**config.mk**
```make
export PLATFORM = asap7
export DESIGN_NAME = mandelbrot_pixel_sink
export DESIGN_NICKNAME = d
export VERILOG_FILES = /design/src/rtl/mandelbrot_pkg.sv /design/src/rtl/mandelbrot_sink_fifo.sv /design/src/rtl/mandelbrot_pixel_sink.sv
export SDC_FILE = /design/constraint.sdc
export NUM_CORES = 1
export LEC_CHECK = 0
export ABC_CLOCK_PERIOD_IN_PS = 340
export BUFFER_PORTS_ARGS = -buffer_cell BUFx2_ASAP7_75t_R
export CORE_MARGIN = 1
export CORE_UTILIZATION = 55
export CORNER = BC
export DETAILED_ROUTE_END_ITERATION = 10
export PLACE_DENSITY = 0.81
export SKIP_CTS_REPAIR_TIMING = 1
export SLEW_MARGIN = 40
export SYNTH_ARGS = -nofsm -noshare
export SYNTH_HDL_FRONTEND = slang
export SYNTH_SLANG_ARGS = --single-unit
```
**constraint.sdc**
```tcl
# times in ps, capacitances in fF
create_clock -name clk -period 340 [get_ports clk]
set_input_delay 34 -clock clk [delete_from_list [all_inputs] [get_ports clk]]
set_output_delay 34 -clock clk [all_outputs]
set_load 10 [all_outputs]
```
**src/rtl/mandelbrot_pkg.sv**
```systemverilog
// mandelbrot_pkg
// Shared types and constants for the Mandelbrot pixel sink.
//   sink_state_t : state encoding of the pixel-pacing FSM
//   PIX_BITS     : width of one iteration result (one pixel)
//   count_width  : width of a counter that must reach WIDTH*HEIGHT
package mandelbrot_pkg;

  typedef enum logic [2:0] {
    IDLE,
    ISSUE,
    WAIT_HI,
    WAIT_LO,
    DONE
  } sink_state_t;

  localparam int PIX_BITS = 4;

  function automatic int count_width(input int width, input int height);
    return $clog2(width * height + 1);
  endfunction

endpackage

```
**src/rtl/mandelbrot_sink_fifo.sv**
```systemverilog
// mandelbrot_sink_fifo
// Synchronous first-word-fall-through FIFO holding packed pixel bytes.
// Ports:
//   clk, rst_n  : clock, asynchronous active-low reset (contents discarded)
//   wr_en       : write request, wr_data captured on the clock edge
//   wr_data     : entry to store
//   rd_en       : consumer pop; only honoured while valid is high
//   rd_data     : head entry (mem[rd_ptr]), meaningful while valid is high
//   valid       : FIFO holds at least one entry
//   count       : number of stored entries, 0..DEPTH
module mandelbrot_sink_fifo #(
  parameter int DATA_W = 8,
  parameter int DEPTH  = 8
) (
  input  logic                     clk,
  input  logic                     rst_n,
  input  logic                     wr_en,
  input  logic [DATA_W-1:0]        wr_data,
  input  logic                     rd_en,
  output logic [DATA_W-1:0]        rd_data,
  output logic                     valid,
  output logic [$clog2(DEPTH):0]   count
);

  localparam int PTR_W = $clog2(DEPTH);
  localparam logic [PTR_W:0] FULL = (PTR_W + 1)'(DEPTH);

  logic [DATA_W-1:0] mem [DEPTH];
  logic [PTR_W-1:0]  wr_ptr;
  logic [PTR_W-1:0]  rd_ptr;
  logic              do_rd;
  logic              do_wr;

  // A pop frees a slot in the same cycle, so a full FIFO may still accept a write.
  assign do_rd = rd_en && (count != '0);
  assign do_wr = wr_en && ((count != FULL) || do_rd);

  assign rd_data = mem[rd_ptr];
  assign valid   = (count != '0);

  // DEPTH is a power of two, so the pointers wrap naturally.
  always_ff @(posedge clk or negedge rst_n) begin
    if (!rst_n) begin
      wr_ptr <= '0;
      rd_ptr <= '0;
      count  <= '0;
      for (int i = 0; i < DEPTH; i++) begin
        mem[i] <= '0;
      end
    end else begin
      if (do_wr) begin
        mem[wr_ptr] <= wr_data;
        wr_ptr      <= wr_ptr + PTR_W'(1);
      end
      if (do_rd) begin
        rd_ptr <= rd_ptr + PTR_W'(1);
      end
      case ({do_wr, do_rd})
        2'b10:   count <= count + (PTR_W + 1)'(1);
        2'b01:   count <= count - (PTR_W + 1)'(1);
        default: count <= count;
      endcase
    end
  end

endmodule

```
**src/rtl/mandelbrot_pixel_sink.sv**
```systemverilog
// mandelbrot_pixel_sink
// Paces the Mandelbrot engine one pixel at a time, packs two 4-bit results
// per byte into a FWFT FIFO and streams the bytes out over valid/ready.
// A pixel is only issued when the FIFO has a free slot, so the engine is
// back-pressured instead of losing data.
// Optional feature macro: MANDEL_SINK_EOL_EN adds out_last, marking the byte
// that holds pixel x = WIDTH-1 of each line.
// Ports:
//   clk, rst_n       : clock, asynchronous active-low reset
//   start            : pulse, begins a frame when idle
//   busy             : frame in progress
//   frame_done       : pulse after the last pixel is captured
//   protocol_err     : sticky, engine_finished disagrees with the pixel count
//   engine_run       : one-cycle run request to the engine
//   engine_running   : engine busy flag
//   engine_ctr       : engine iteration result
//   engine_finished  : engine end-of-frame flag
//   out_data         : packed pixels, [3:0] even x, [7:4] odd x
//   out_valid        : out_data valid
//   out_ready        : consumer accepts a byte when out_valid && out_ready
//   out_last         : (MANDEL_SINK_EOL_EN only) byte ends a line
module mandelbrot_pixel_sink
  import mandelbrot_pkg::*;
#(
  parameter int WIDTH      = 320,
  parameter int HEIGHT     = 240,
  parameter int FIFO_DEPTH = 8
) (
  input  logic                clk,
  input  logic                rst_n,
  input  logic                start,
  output logic                busy,
  output logic                frame_done,
  output logic                protocol_err,
  output logic                engine_run,
  input  logic                engine_running,
  input  logic [PIX_BITS-1:0] engine_ctr,
  input  logic                engine_finished,
  output logic [7:0]          out_data,
  output logic                out_valid,
  input  logic                out_ready
`ifdef MANDEL_SINK_EOL_EN
  ,
  output logic                out_last
`endif
);

  localparam int TOTAL  = WIDTH * HEIGHT;
  localparam int CNT_W  = count_width(WIDTH, HEIGHT);
  localparam int FCNT_W = $clog2(FIFO_DEPTH) + 1;
  localparam logic [FCNT_W-1:0] FIFO_FULL = FCNT_W'(FIFO_DEPTH);
  localparam logic [CNT_W-1:0]  LAST_IDX  = CNT_W'(TOTAL - 1);
`ifdef MANDEL_SINK_EOL_EN
  localparam int ENTRY_W = 9;
  localparam int X_W     = $clog2(WIDTH);
  localparam logic [X_W-1:0] X_LAST = X_W'(WIDTH - 1);
`else
  localparam int ENTRY_W = 8;
`endif

  sink_state_t         state;
  sink_state_t         state_next;
  logic [CNT_W-1:0]    pix_cnt;
  logic [PIX_BITS-1:0] nibble;
  logic [FCNT_W-1:0]   fifo_count;
  logic                capture;
  logic                fifo_wr;
  logic [ENTRY_W-1:0]  fifo_wdata;
  logic [ENTRY_W-1:0]  fifo_rdata;

  // The result is valid on the cycle running falls while we wait for it.
  assign capture = (state == WAIT_LO) && !engine_running;
  assign fifo_wr = capture && pix_cnt[0];

`ifdef MANDEL_SINK_EOL_EN
  logic [X_W-1:0] x_cnt;

  assign fifo_wdata = {(x_cnt == X_LAST), engine_ctr, nibble};
  assign {out_last, out_data} = fifo_rdata;

  always_ff @(posedge clk or negedge rst_n) begin
    if (!rst_n) begin
      x_cnt <= '0;
    end else if (state == DONE) begin
      x_cnt <= '0;
    end else if (capture) begin
      x_cnt <= (x_cnt == X_LAST) ? '0 : x_cnt + X_W'(1);
    end
  end
`else
  assign fifo_wdata = {engine_ctr, nibble};
  assign out_data   = fifo_rdata;
`endif

  always_ff @(posedge clk or negedge rst_n) begin
    if (!rst_n) begin
      state <= IDLE;
    end else begin
      state <= state_next;
    end
  end

  // Only one pixel is ever outstanding, so checking for a free slot before
  // issuing guarantees the capture write always fits.
  always_comb begin
    state_next = state;
    engine_run = 1'b0;
    busy       = (state != IDLE);
    frame_done = (state == DONE);
    case (state)
      IDLE:    if (start) state_next = ISSUE;
      ISSUE: begin
        if (fifo_count < FIFO_FULL) begin
          engine_run = 1'b1;
          state_next = WAIT_HI;
        end
      end
      WAIT_HI: if (engine_running) state_next = WAIT_LO;
      WAIT_LO: begin
        if (!engine_running) begin
          state_next = (pix_cnt == LAST_IDX) ? DONE : ISSUE;
        end
      end
      DONE:    state_next = IDLE;
      default: state_next = IDLE;
    endcase
  end

  // pix_cnt counts captured pixels; while waiting for pixel n it holds n, so
  // an early finish is any finish seen before the last pixel is pending.
  always_ff @(posedge clk or negedge rst_n) begin
    if (!rst_n) begin
      pix_cnt      <= '0;
      nibble       <= '0;
      protocol_err <= 1'b0;
    end else begin
      if (state == DONE) begin
        pix_cnt <= '0;
      end else if (capture) begin
        pix_cnt <= pix_cnt + CNT_W'(1);
        if (!pix_cnt[0]) begin
          nibble <= engine_ctr;
        end
      end
      if ((state == WAIT_LO) && engine_finished && (pix_cnt < LAST_IDX)) begin
        protocol_err <= 1'b1;
      end
      if (capture && (pix_cnt == LAST_IDX) && !engine_finished) begin
        protocol_err <= 1'b1;
      end
    end
  end

  mandelbrot_sink_fifo #(
    .DATA_W (ENTRY_W),
    .DEPTH  (FIFO_DEPTH)
  ) u_fifo (
    .clk     (clk),
    .rst_n   (rst_n),
    .wr_en   (fifo_wr),
    .wr_data (fifo_wdata),
    .rd_en   (out_ready),
    .rd_data (fifo_rdata),
    .valid   (out_valid),
    .count   (fifo_count)
  );

endmodule

```
Yosys cells after proc, flatten, opt, wreduce, memory -nomap -nowiden
Cells that the tools add are included.
{ "totals": {"regBits": 99, "out_inout_bits": 13, "elab_cells": 80} }
{ "op_classes": {"mux": 19, "order_cmp": 5, "bitwise": 4, "n_eq_ne": 12, "n_reduce_logical": 20, "addsub": 5} }
{ "ops": {"columns": ["cell", "count"], "rows": [
  ["bitwise mux 64 bit", 1],
  ["two-way mux 17 bit", 2],
  ["binary-select mux 8 bit (select 3 bit)", 1],
  ["demux 8 bit (select 3 bit)", 1],
  ["two-way mux 8 bit", 3],
  ["adder 17 x 1 -> 17 bit, second input constant", 1],
  ["== test 17 bit, second input constant", 1],
  ["less-than comparator 17 bit, second input constant", 1],
  ["two-way mux 3 bit", 5],
  ["one-hot mux 3 bit (4 select lines)", 1],
  ["logical AND 1 bit", 9],
  [">= comparator 4 bit, second input constant", 2],
  ["inequality test 2 bit, second input constant", 4],
  ["NOT 3 -> 4 bit", 2],
  ["one-hot mux 4 bit (2 select lines)", 1],
  ["adder 3 x 1 -> 3 bit, second input constant", 2],
  ["== test 3 x 2 -> 1 bit, second input constant", 2],
  ["nonzero test 2 bit", 3],
  ["adder 4 x 1 -> 4 bit, second input constant", 1],
  ["less-than comparator 4 x 1 -> 1 bit, second input constant", 1],
  ["less-than comparator 4 bit, second input constant", 1],
  ["two-way mux 1 bit", 4],
  ["inequality test 4 bit, second input constant", 1],
  ["AND reduction 4 bit", 1],
  ["12 further kinds", 14]
]} }

Longest topological paths before layout
Gate-level depths: netlist (run 1).
{ "depth": {"word_depth": 6, "depth_mapped": 9} }

Cells and area by module
From an unflattened synthesis (run 1), not the netlist that was laid out.
{ "unflattened": {"cells_unflattened": 605, "area_unflattened_um2": 82.771} }
{ "by_module_without_submodules": {"columns": ["module", "instances", "seq_area_each_um2", "cells_per_inst", "area_each_um2"], "rows": [
  ["mandelbrot_sink_fifo", 1, 28.052, 448, 61.236],
  ["mandelbrot_pixel_sink", 1, 9.477, 157, 21.535]
]} }

Least setup slack after synthesis (run 1)
Ideal clock, no wire load.
{ "synth_path": {"path_kind": "register -> register", "startpoint": "register state[2]", "endpoint": "register u_fifo.count[2]", "setup_slack_ps": 93.6, "t_required_ps": 325.3, "period_less_slack_ps": 246.4, "path_stages_with_launch": 10, "t_arrival_ps": 231.7, "cell_sequence": "DFFASRHQNx1 > INVx3 > OR5x2 > BUFx6f > NAND2x1 > INVx1 > FAx1 > OR4x1 > OA21x2 > XOR2x2"} }
{ "synth_via": {"elab_chain_len": 6} }
{ "synth_rtl": {"columns": ["item", "line_no", "text"], "rows": [
  ["from (decl)", "mandelbrot_pixel_sink.sv:61", "sink_state_t state;"],
  ["from (signal assigned)", "mandelbrot_pixel_sink.sv:99", "state <= state_next;"],
  ["== test 3 x 2 -> 1 bit (*)", "mandelbrot_pixel_sink.sv:72", "assign capture = (state == WAIT_LO) && !engine_running;"],
  ["logical AND 1 bit (*)", "mandelbrot_pixel_sink.sv:72", null],
  ["logical AND 1 bit (*)", "mandelbrot_pixel_sink.sv:73", "assign fifo_wr = capture && pix_cnt[0];"],
  ["logical AND 1 bit (*)", "mandelbrot_sink_fifo.sv:36", "assign do_wr = wr_en && ((count != FULL) || do_rd);"],
  ["== test 2 x 1 -> 1 bit or == test 2 bit (tied branches)", "mandelbrot_sink_fifo.sv:58", "case ({do_wr, do_rd})"],
  ["one-hot mux 4 bit (2 select lines) or nonzero test 2 bit (tied branches)", null, null],
  ["to (signal assigned)", "mandelbrot_sink_fifo.sv:59", "2'b10: count <= count + (PTR_W + 1)'(1);"],
  ["to (signal assigned)", "mandelbrot_sink_fifo.sv:60", "2'b01: count <= count - (PTR_W + 1)'(1);"],
  ["to (signal assigned)", "mandelbrot_sink_fifo.sv:61", "default: count <= count;"],
  ["to (decl)", "mandelbrot_sink_fifo.sv:22", "output logic [$clog2(DEPTH):0] count"]
]} }
Every way passes the cells marked *; elsewhere a longest branch is shown, timed or not.
A chain may end at the register's enable or synchronous reset.

Worst setup path in the final report (run 1)
{ "layout_path": {"startpoint": "register u_fifo.rd_ptr[1]", "endpoint": "output out_data[0]"} }
{ "layout_via": {"elab_chain_len": 4} }
{ "layout_rtl": {"columns": ["item", "line_no", "text"], "rows": [
  ["from (decl)", "mandelbrot_sink_fifo.sv:30", "logic [PTR_W-1:0] rd_ptr;"],
  ["from (signal assigned)", "mandelbrot_sink_fifo.sv:56", "rd_ptr <= rd_ptr + PTR_W'(1);"],
  ["NOT 3 -> 4 bit (implied by the code)", "mandelbrot_sink_fifo.sv:38", "assign rd_data = mem[rd_ptr];"],
  ["binary-select mux 8 bit (select 3 bit)", "mandelbrot_sink_fifo.sv:38", null],
  ["two-way mux 8 bit (implied by the code) (2 in a row)", "mandelbrot_sink_fifo.sv:38", null],
  ["to (decl)", "mandelbrot_pixel_sink.sv:39", "output logic [7:0] out_data,"]
]} }
Every way passes these cells. The select of a mux whose other input is x is not followed.

==> results of run 1 <==
how the worst max path moves through the flow:
stage | start | endpoint | slack [ps]
3_3_place_gp | u_fifo.rd_ptr[1] | out_data[7] | 75
4_1_cts | u_fifo.rd_ptr[1] | out_data[0] | 13
2_1_floorplan | state[2] | u_fifo.count[2] | 94
5_1_grt | u_fifo.rd_ptr[1] | out_data[0] | 3
3_5_place_dp | u_fifo.rd_ptr[1] | out_data[0] | 70
6_report | u_fifo.rd_ptr[1] | out_data[0] | 10
synth_stat cells:
cell type and instances:
AND4x2 2, BUFx2 24, TIEHIx1 1, OAI21x1 15, NOR2x1 2, BUFx12f 1, OR4x2 1, OR5x1 8
AND2x2 11, OR5x2 1, FAx1 1, INVx1 51, AO221x1 2, OA21x2 79, AO211x2 1, OR3x4 2
XOR2x2 6, NAND2x1 99, INVx3 1, XNOR2x2 7, NAND3x1 1, DFFASRHQNx1 99, AND3x1 15, AOI21x1 2
OA211x2 26, OR3x1 24, AO21x1 15, BUFx6f 2, OR2x2 15, AOI211x1 1, OR4x1 8, BUFx3 14
layer usage:
metal	up-vias	GRT usage, %	wire length [um]	share of wire (%)
M5	0	1.926	19	1.4
M3	321	19.06	726	52
M4	16	2.852	156	11
M1	1877	-	-	-
M2	2876	21.32	503	36
M6	0	0	0	0
M7	-	0	0	0
sequential cells by signal (all words and copies together) (netlist names):
| signal | flops |
|---|---|
| u_fifo.mem | 64 |
| u_fifo.rd_ptr | 3 |
| protocol_err | 1 |
| state | 3 |
| nibble | 4 |
| pix_cnt | 17 |
| u_fifo.count | 4 |
| u_fifo.wr_ptr | 3 |
layout make-up:
class / instances / area, um2 / share of cell area (%)
Sequential cell: 99 / 37.53 / 43.84
Multi-Input combinational cell: 344 / 34.55 / 40.37
Clock inverter: 6 / 0.9623 / 1.124
Inverter: 52 / 2.304 / 2.691
Timing Repair Buffer: 29 / 2.260 / 2.640
Tap cell: 86 / 2.508 / 2.930
Clock buffer: 10 / 1.152 / 1.346
Tie cell: 99 / 4.330 / 5.059
through the flow:
step	hold slack (ps)	power, uW	cells
2_1_floorplan	17.10	1973	635
3_3_place_gp	46.99	2087	708
3_5_place_dp	46.82	2103	708
4_1_cts	1.194	2352	724
5_1_grt	1.756	2429	725
6_report	4.573	2354	725
kinds of logic (layout without fill, tap and decap cells):
family	after synthesis	count (layout)	share of synthesized area (%)
AND/OR/NAND/NOR	189	189	22.03
adder cells (fa/ha/maj)	1	1	0.2618
buffers and inverters	93	97	7.481
other	1	99	0.05611
AO/OA/AOI/OAI	141	141	19.36
flip-flops	99	99	48.14
XOR/XNOR	13	13	2.674
report_power, final:
group          internal, uW  switching (uW)
logic                   594             597
registers               716             189
clock network          96.2             161
total                  1410             947
critical path: cells and delay by family, from the launching register on:
kind	cells	cell delay, ps
simple gates	1	22
flops	1	46
buf+inv	3	107
compound gates	2	65
==> metrics.yaml, run 1 <==
timing:
  final_min_period_over_clock_period_pct: 97.17
  post-route-min-period_ps: 330.4
  setup_viol: 0
  finalWorstSetupSlack_ps: 9.626
  slew_viol_final: 0
  final.setup_skew_ps: 3.989
  rsz0062_at_grt: "no"
  final-hold-violation-count: 0
  fin_setup_tns_ps: 0
  relSlewSlack_pct: 50.45
  worstMarginPinSlew_ps: 158.6
  fmax_ghz: 3.027
grt:
  grt_pass1_wl_um: 2307
  grt.total_usage_pct: 9.228
  grt_pass1_vias: 4724
  globalRouteOverflowTotal: 0
  grt_max_degree: 45
synth:
  ys_seq_elements: 99
  netlist.area_leader.share_pct: 48.14
  synth_area_um2: 77.96
  post-synth-top-area-cell: "DFFASRHQNx1"
  yosysSeqAreaShare_pct: 48.14
  synthCells: 537
  synth.avg_cell_area_um2: 0.1452
  yosysWarnings: 1
  synth.area.top_cells: "DFFASRHQNx1 (48%), NAND2x1 (11%), OA21x2 (10%), OA211x2 (3.9%), INVx1 (2.9%)"
  synth_cell_types: 32
worst_hold_path:
  hold_end: "u_fifo.mem[23]"
  holdPathStages: 2
  hp-start: "engine_ctr[3]"
  min_path_type: "in -> reg"
route:
  vias: 5090
  drcViolationCount: 0
  drt_iter0_markers: 188
  routed_via_density: 7.021
  routed_wl_um: 1405
  ant_nets: 0
  dr.pass1.iters: 4
  post_drt_wl_per_cell_um: 1.938
cells_and_area:
  layout_common_cells: "NAND2x1 (99), DFFASRHQNx1 (99), TIEHIx1 (99)"
  area_delta_synth_final_pct: 9.800
  insertedDiodeCount: 0
  drive_gt1_share_pct: 30.83
  postLayoutCoreUtil_pct: 62.34
  fin_area_um2: 85.60
  fin_nets: 645
  fillCellCount: 682
floorplan:
  die_x_um: 13.91
  start_util_pct: 56.78
  die_h_um: 13.91
  die_area_um2: 193.3
  core_area_um2: 137.3
  num_io_pins: 23
  row_count: 43
cts:
  cts_tree: "built"
  clk_pin_slew_ps: 23
  clk_path_buf_depth: 2
  cts_sinks: 99
  h-tree-depth: 3
  root_buffer: "BUFx4"
  clock_latency_ps: 51
  numCtsBuffers: 9
power_and_ir_drop:
  powerDensity_mw_per_mm2: 27500
  p_leak_uw: 0.04096
  ir_drop_v: 0.008168
worst_setup_path:
  path_class: "reg -> out"
  start_kind: "flip-flop"
  regToRegEndpoint: "u_fifo.mem[25]"
  reg2reg_depth: 5
  critical_path_arrival_ps: 296
  max_stage_delay_ps: 52
  cp.required_ps: 306
  worstSetupEndpointType: "output pin"
  worstPathCellList: "BUFx3 -> INVx1 -> OA211x2 -> OR3x1 -> OA21x2 -> BUFx2"
  crit_path_max_fanout: 23
  critical_path.slowest_cell: "OA211x2"
  reg2reg_slack_ps: 63
  r2r-start: "state[2]"
placement:
  place_ws_ps: 70.10
  dpl.hpwl_um: 957.2
  finalWeightedCongestion: 0.5311
  placed_cell_area_um2: 83.41
  port_buffers: 22
run_status:
  status: "complete, no violations"
run:
  maxCapViolCount: 0
No activity file was read; power rests on OpenSTA's default activity.
==> run 2, diff against run 1 <==
--- a/config.mk
+++ b/config.mk
@@ -5,7 +5,7 @@
 export SDC_FILE = /design/constraint.sdc
 export NUM_CORES = 1
 export LEC_CHECK = 0
-export ABC_CLOCK_PERIOD_IN_PS = 340
+export ABC_CLOCK_PERIOD_IN_PS = 314
 export BUFFER_PORTS_ARGS = -buffer_cell BUFx2_ASAP7_75t_R
 export CORE_MARGIN = 1
 export CORE_UTILIZATION = 55
==> constraint.sdc (replaced) <==
# times in ps, capacitances in fF
create_clock -name clk -period 314 [get_ports clk]
set_input_delay 31.4 -clock clk [delete_from_list [all_inputs] [get_ports clk]]
set_output_delay 31.4 -clock clk [all_outputs]
set_load 10 [all_outputs]
==> run 2 against run 1 <==
Compared with the run above:
- sequential share of layout area shrank 0.59 points
- global-route usage decreased by 0.23 points
- largest cell class unchanged
- combinational power is 8% higher
- die area unchanged
- sequential power grew 8.1%
==> metrics.yaml, run 2 (synthesis results as in run 1) <==
cells_and_area:
  regMostFlops: "u_fifo.mem"  # unchanged
  fillCellCount: 723  # was 682
  layout_common_cells: "NAND2x1 (99), DFFASRHQNx1 (99), TIEHIx1 (99)"  # unchanged
  multi_input_area_um2: 34.55  # unchanged
  reg_top3: "u_fifo.mem x64, pix_cnt x17"  # unchanged
  stdcell_count: 733  # was 725
  fin_nets: 653  # was 645
  drive_gt1_share_pct: 31.68  # was 30.83%
  area_delta_synth_final_pct: 11.30  # was 9.800%
  seq_area_um2: 37.53  # unchanged
  largest_reg_flops: 64  # unchanged
  insertedDiodeCount: 0  # unchanged
route:
  routed_wl_um: 1408  # was 1405 um
  post_drt_wl_per_cell_um: 1.921  # was 1.938 um
  wl_m3_um: 713  # was 726 um
  vias: 5148  # was 5090
  drcViolationCount: 0  # unchanged
  routed_via_density: 7.023  # was 7.021
  wl_m4_um: 161  # was 156 um
  ant_nets: 0  # unchanged
  routedLengthm2_um: 508  # was 503 um
  drt_iter0_markers: 109  # was 188
  dr.pass1.iters: 3  # was 4
floorplan:
  core_area_um2: 137.3  # unchanged
  row_count: 43  # unchanged
  die_h_um: 13.91  # unchanged
  start_util_pct: 56.78  # unchanged
  die_x_um: 13.91  # unchanged
  num_io_pins: 23  # unchanged
  die_area_um2: 193.3  # unchanged
timing:
  post-route-min-period_ps: 297.9
  final-hold-violation-count: 0  # unchanged
  relSlewSlack_pct: 65.01  # was 50.45%
  rsz0062_at_grt: "no"  # unchanged
  setup_viol: 0  # unchanged
  fin_setup_tns_ps: 0  # unchanged
  slew_viol_final: 0  # unchanged
  fmax_ghz: 3.357
  worstMarginPinSlew_ps: 112.0  # was 158.6 ps
  final_min_period_over_clock_period_pct: 94.88
  final.setup_skew_ps: 3.460  # was 3.989 ps
grt:
  grt_pass1_wl_um: 2257  # was 2307 um
  grt_pass1_vias: 4591  # was 4724
  globalRouteOverflowTotal: 0  # unchanged
  grt_max_degree: 100  # was 45
  grt.total_usage_pct: 8.997  # was 9.228%
worst_setup_path:
  r2r-start: "state[2]"  # unchanged
  cp.required_ps: 283  # was 306 ps
  critical_path_arrival_ps: 267  # was 296 ps
  reg2reg_depth: 5  # unchanged
  crit_path_max_fanout: 25  # was 23
  worstSetupEndpointType: "output pin"  # unchanged
  regToRegEndpoint: "u_fifo.mem[1]"  # was u_fifo.mem[25]
  path_class: "reg -> out"  # unchanged
  reg2reg_slack_ps: 46  # was 63 ps
  start_kind: "flip-flop"  # unchanged
cts:
  cts_sinks: 99  # unchanged
  numCtsBuffers: 9  # unchanged
  root_buffer: "BUFx4"  # unchanged
  cts_tree: "built"  # unchanged
  clk_pin_slew_ps: 20  # was 23 ps
  h-tree-depth: 3  # unchanged
  clock_latency_ps: 50  # was 51 ps
  clk_path_buf_depth: 2  # unchanged
worst_hold_path:
  hp-start: "engine_finished"  # was engine_ctr[3]
  hold_end: "protocol_err"  # was u_fifo.mem[23]
  min_path_type: "in -> reg"  # unchanged
  holdPathStages: 3  # was 2
run:
  maxCapViolCount: 0  # unchanged
placement:
  dpl.hpwl_um: 906.3  # was 957.2 um
  dp_cells: 713  # was 708
  port_buffers: 22  # unchanged
  finalWeightedCongestion: 0.5365  # was 0.5311
power_and_ir_drop:
  powerDensity_mw_per_mm2: 29840  # was 27500 mW/mm2
  ir_drop_v: 0.009614  # was 0.008168 V
  p_leak_uw: 0.04313  # was 0.04096 uW
  power_uw: 2589  # was 2354 uW
run_status:
  status: "complete, no violations"  # unchanged
-- run 2: critical path, cell delays in order (launching register included) --
cell,delay [ps]
DFFASRHQNx1,45
BUFx3,33
INVx1,35
OA211x2,41
OR3x1,21
OA21x2,14
BUFx2,25
-- run 2: routing by layer --
layer	global-route usage [%]	share of wire [%]
M7	0	0
M5	2.354	1.7
M6	0	0
M3	17.99	51
M4	2.339	11
M2	21.50	36
-- run 2: layout make-up --
type | count | share of cell area [%]
clock inverter | 2 | 0.1848
sequential | 99 | 43.25
clock buffer | 14 | 2.201
inverter | 52 | 2.655
tap | 86 | 2.890
multi-input combinational | 344 | 39.83
tie | 99 | 4.991
timing repair buffer | 37 | 3.999
-- run 2: per-stage QoR --
stage	worst slack, ps	cell area [um2]	hold WS, ps	utilization, %
final	16.09	86.77	3.008	63.19
after CTS	14.01	85.98	1.953	62.62
after global routing	3.172	86.77	0.2368	63.19
after global placement	59.33	83.91	46.92	61.11
after floorplan	67.63	82.25	14.50	-
after detailed placement	53.68	83.91	46.94	61.11
-- run 2: worst max-delay path by stage --
stage                           from         endpoint  slack [ps]  depth (start not counted)
CTS                 u_fifo.rd_ptr[0]      out_data[4]          14                          6
floorplan                   state[2]  u_fifo.count[2]          68                          9
detailed placement          state[2]    u_fifo.mem[1]          54                          5
global placement            state[2]    u_fifo.mem[3]          59                          5
global route        u_fifo.rd_ptr[0]      out_data[3]           3                          6
finish              u_fifo.rd_ptr[0]      out_data[3]          16                          6
-- run 2: where the power goes --
group          switching [uW]  internal [uW]
combinational             646            648
sequential                203            776
clock                     159            158
total                    1010           1580
==> run 3, diff against run 2 <==
--- a/config.mk
+++ b/config.mk
@@ -12,8 +12,8 @@
 export CORNER = BC
 export DETAILED_ROUTE_END_ITERATION = 10
 export PLACE_DENSITY = 0.81
+export RECOVER_POWER = 25
 export SKIP_CTS_REPAIR_TIMING = 1
-export SLEW_MARGIN = 40
 export SYNTH_ARGS = -nofsm -noshare
 export SYNTH_HDL_FRONTEND = slang
 export SYNTH_SLANG_ARGS = --single-unit
==> run 3 against run 2 <==
Compared with the run above:
- the flow now finishes with violations (capacitance limit, slew limit)
- largest cell class unchanged
- final area decreased by 0.91%
- register-to-register slack about the same
- sequential share of layout area increased by 0.40 points
- die area unchanged
- clock skew increased by 0.082 ps
- first-iteration DRC count increased by 11%
- via count decreased by 1.1%
==> metrics.yaml, run 3 (synthesis results as in run 1) <==
power_and_ir_drop:
  powerDensity_mw_per_mm2: 30090  # was 29840 mW/mm2
  p_leak_uw: 0.04234  # was 0.04313 uW
  ir_drop_v: 0.009594  # was 0.009614 V
worst_setup_path:
  reg2reg_slack_ps: 45  # was 46 ps
  path_class: "reg -> out"  # unchanged
  worstSetupEndpointType: "output pin"  # unchanged
  critical_path_arrival_ps: 266  # was 267 ps
  cp.required_ps: 283  # about the same
  crit_path_max_fanout: 25  # unchanged
  start_kind: "flip-flop"  # unchanged
grt:
  grt_max_degree: 100  # unchanged
  grt_pass1_wl_um: 2257  # unchanged
  grt.total_usage_pct: 8.997  # unchanged
  grt_pass1_vias: 4591  # unchanged
  globalRouteOverflowTotal: 0  # unchanged
run:
  maxCapViolCount: 1  # was 0
worst_hold_path:
  min_path_type: "in -> reg"  # unchanged
timing:
  rsz0062_at_grt: "no"  # unchanged
  fin_setup_tns_ps: 0  # unchanged
  setup_viol: 0  # unchanged
  worstMarginPinSlew_ps: 358.7  # was 112.0 ps
  final_min_period_over_clock_period_pct: 94.82  # was 94.88%
  slew_viol_final: 99  # was 0
  fmax_ghz: 3.359  # was 3.357 GHz
  final-hold-violation-count: 0  # unchanged
  post-route-min-period_ps: 297.7  # was 297.9 ps
  relSlewSlack_pct: -12.10  # was 65.01%
  final.setup_skew_ps: 3.542  # was 3.460 ps
route:
  dr.pass1.iters: 3  # unchanged
  routed_via_density: 6.973  # was 7.023
  drcViolationCount: 0  # unchanged
  vias: 5090  # was 5148
  ant_nets: 0  # unchanged
  routed_wl_um: 1390  # was 1408 um
  drt_iter0_markers: 121  # was 109
  post_drt_wl_per_cell_um: 1.904  # was 1.921 um
cells_and_area:
  seq_area_um2: 37.53  # unchanged
  insertedDiodeCount: 0  # unchanged
  regMostFlops: "u_fifo.mem"  # unchanged
  fin_area_um2: 85.98  # was 86.77 um2
  largest_reg_flops: 64  # unchanged
  drive_gt1_share_pct: 31.37  # was 31.68%
  area_delta_synth_final_pct: 10.29  # was 11.30%
  layout_common_cells: "NAND2x1 (99), DFFASRHQNx1 (99), TIEHIx1 (99)"  # unchanged
  fin_nets: 650  # was 653
  multi_input_area_um2: 34.55  # unchanged
  fillCellCount: 722  # was 723
  reg_top3: "u_fifo.mem x64, pix_cnt x17"  # unchanged
cts:
  cts_tree: "built"  # unchanged
  clk_pin_slew_ps: 20  # about the same
  numCtsBuffers: 9  # unchanged
  clk_path_buf_depth: 2  # unchanged
  root_buffer: "BUFx4"  # unchanged
  clock_latency_ps: 49  # was 50 ps
  h-tree-depth: 3  # unchanged
  cts_sinks: 99  # unchanged
floorplan:
  die_x_um: 13.91  # unchanged
  row_count: 43  # unchanged
  die_area_um2: 193.3  # unchanged
  die_h_um: 13.91  # unchanged
  core_area_um2: 137.3  # unchanged
  num_io_pins: 23  # unchanged
  start_util_pct: 56.78  # unchanged
run_status:
  status: "finished with violations"  # was complete, no violations
  violations: "capacitance limit, slew limit"
placement:
  placed_cell_area_um2: 83.91  # unchanged
  dpl.hpwl_um: 906.3  # unchanged
  finalWeightedCongestion: 0.5365  # unchanged
  port_buffers: 22  # unchanged
[run 3: cell count changes in the layout (fill, tap and decap cells not counted), sizes merged]
cell | before | now
BUF | 51 | 48
[run 3: area by class of cell]
| class | count | share of cell area (%) |
|---|---|---|
| Clock buffer | 14 | 2.221 |
| Inverter | 52 | 2.679 |
| Clock inverter | 2 | 0.1865 |
| Multi-Input combinational cell | 344 | 40.19 |
| Tap cell | 86 | 2.917 |
| Sequential cell | 99 | 43.65 |
| Timing Repair Buffer | 34 | 3.120 |
| Tie cell | 99 | 5.036 |
[run 3: worst paths after layout]
kind	start	end	cells after the start
worst max register to register	state[2]	u_fifo.mem[1]	5
worst max-delay path	u_fifo.rd_ptr[0]	out_data[3]	6
min in group asynchronous	rst_n	u_fifo.mem[33]	3
max in group asynchronous	rst_n	u_fifo.count[3]	3
worst min-delay path	engine_finished	protocol_err	3
worst min register to register	u_fifo.mem[8]	u_fifo.mem[8]	2
[run 3: worst max-delay path: stages, from the launching register on]
cell         delay [ps]
DFFASRHQNx1          45
BUFx3                32
INVx1                36
OA211x2              41
OR3x1                21
OA21x2               14
BUFx2                25
[run 3: where the power goes]
group	total, uW	leakage, uW	switching (uW)	internal, uW
Clock	316	0.00171	158	158
Combinational	1290	0.0288	645	644
Sequential	982	0.0118	203	779
Total	2590	0.0423	1010	1580
[run 3: through the flow]
| stage | hold WS (ps) | utilization, % | std cells | power (uW) | setup WS [ps] |
|---|---|---|---|---|---|
| after floorplan | 14.50 | - | 635 | 2136 | 67.63 |
| after global placement | 46.92 | 61.11 | 713 | 2261 | 59.33 |
| after detailed placement | 46.94 | 61.11 | 713 | 2279 | 53.68 |
| after CTS | 1.953 | 62.62 | 729 | 2587 | 14.01 |
| after global routing | 0.5285 | 62.62 | 730 | 2670 | 3.505 |
| final | 3.142 | 62.62 | 730 | 2587 | 16.28 |
[run 3: layer usage]
layer	part of all wire, %	global-route usage (%)	wire length [um]
M6	0	0	0
M4	12	2.339	162
M3	50	17.99	698
M2	36	21.50	506
M5	1.7	2.354	23
M7	0	0	0
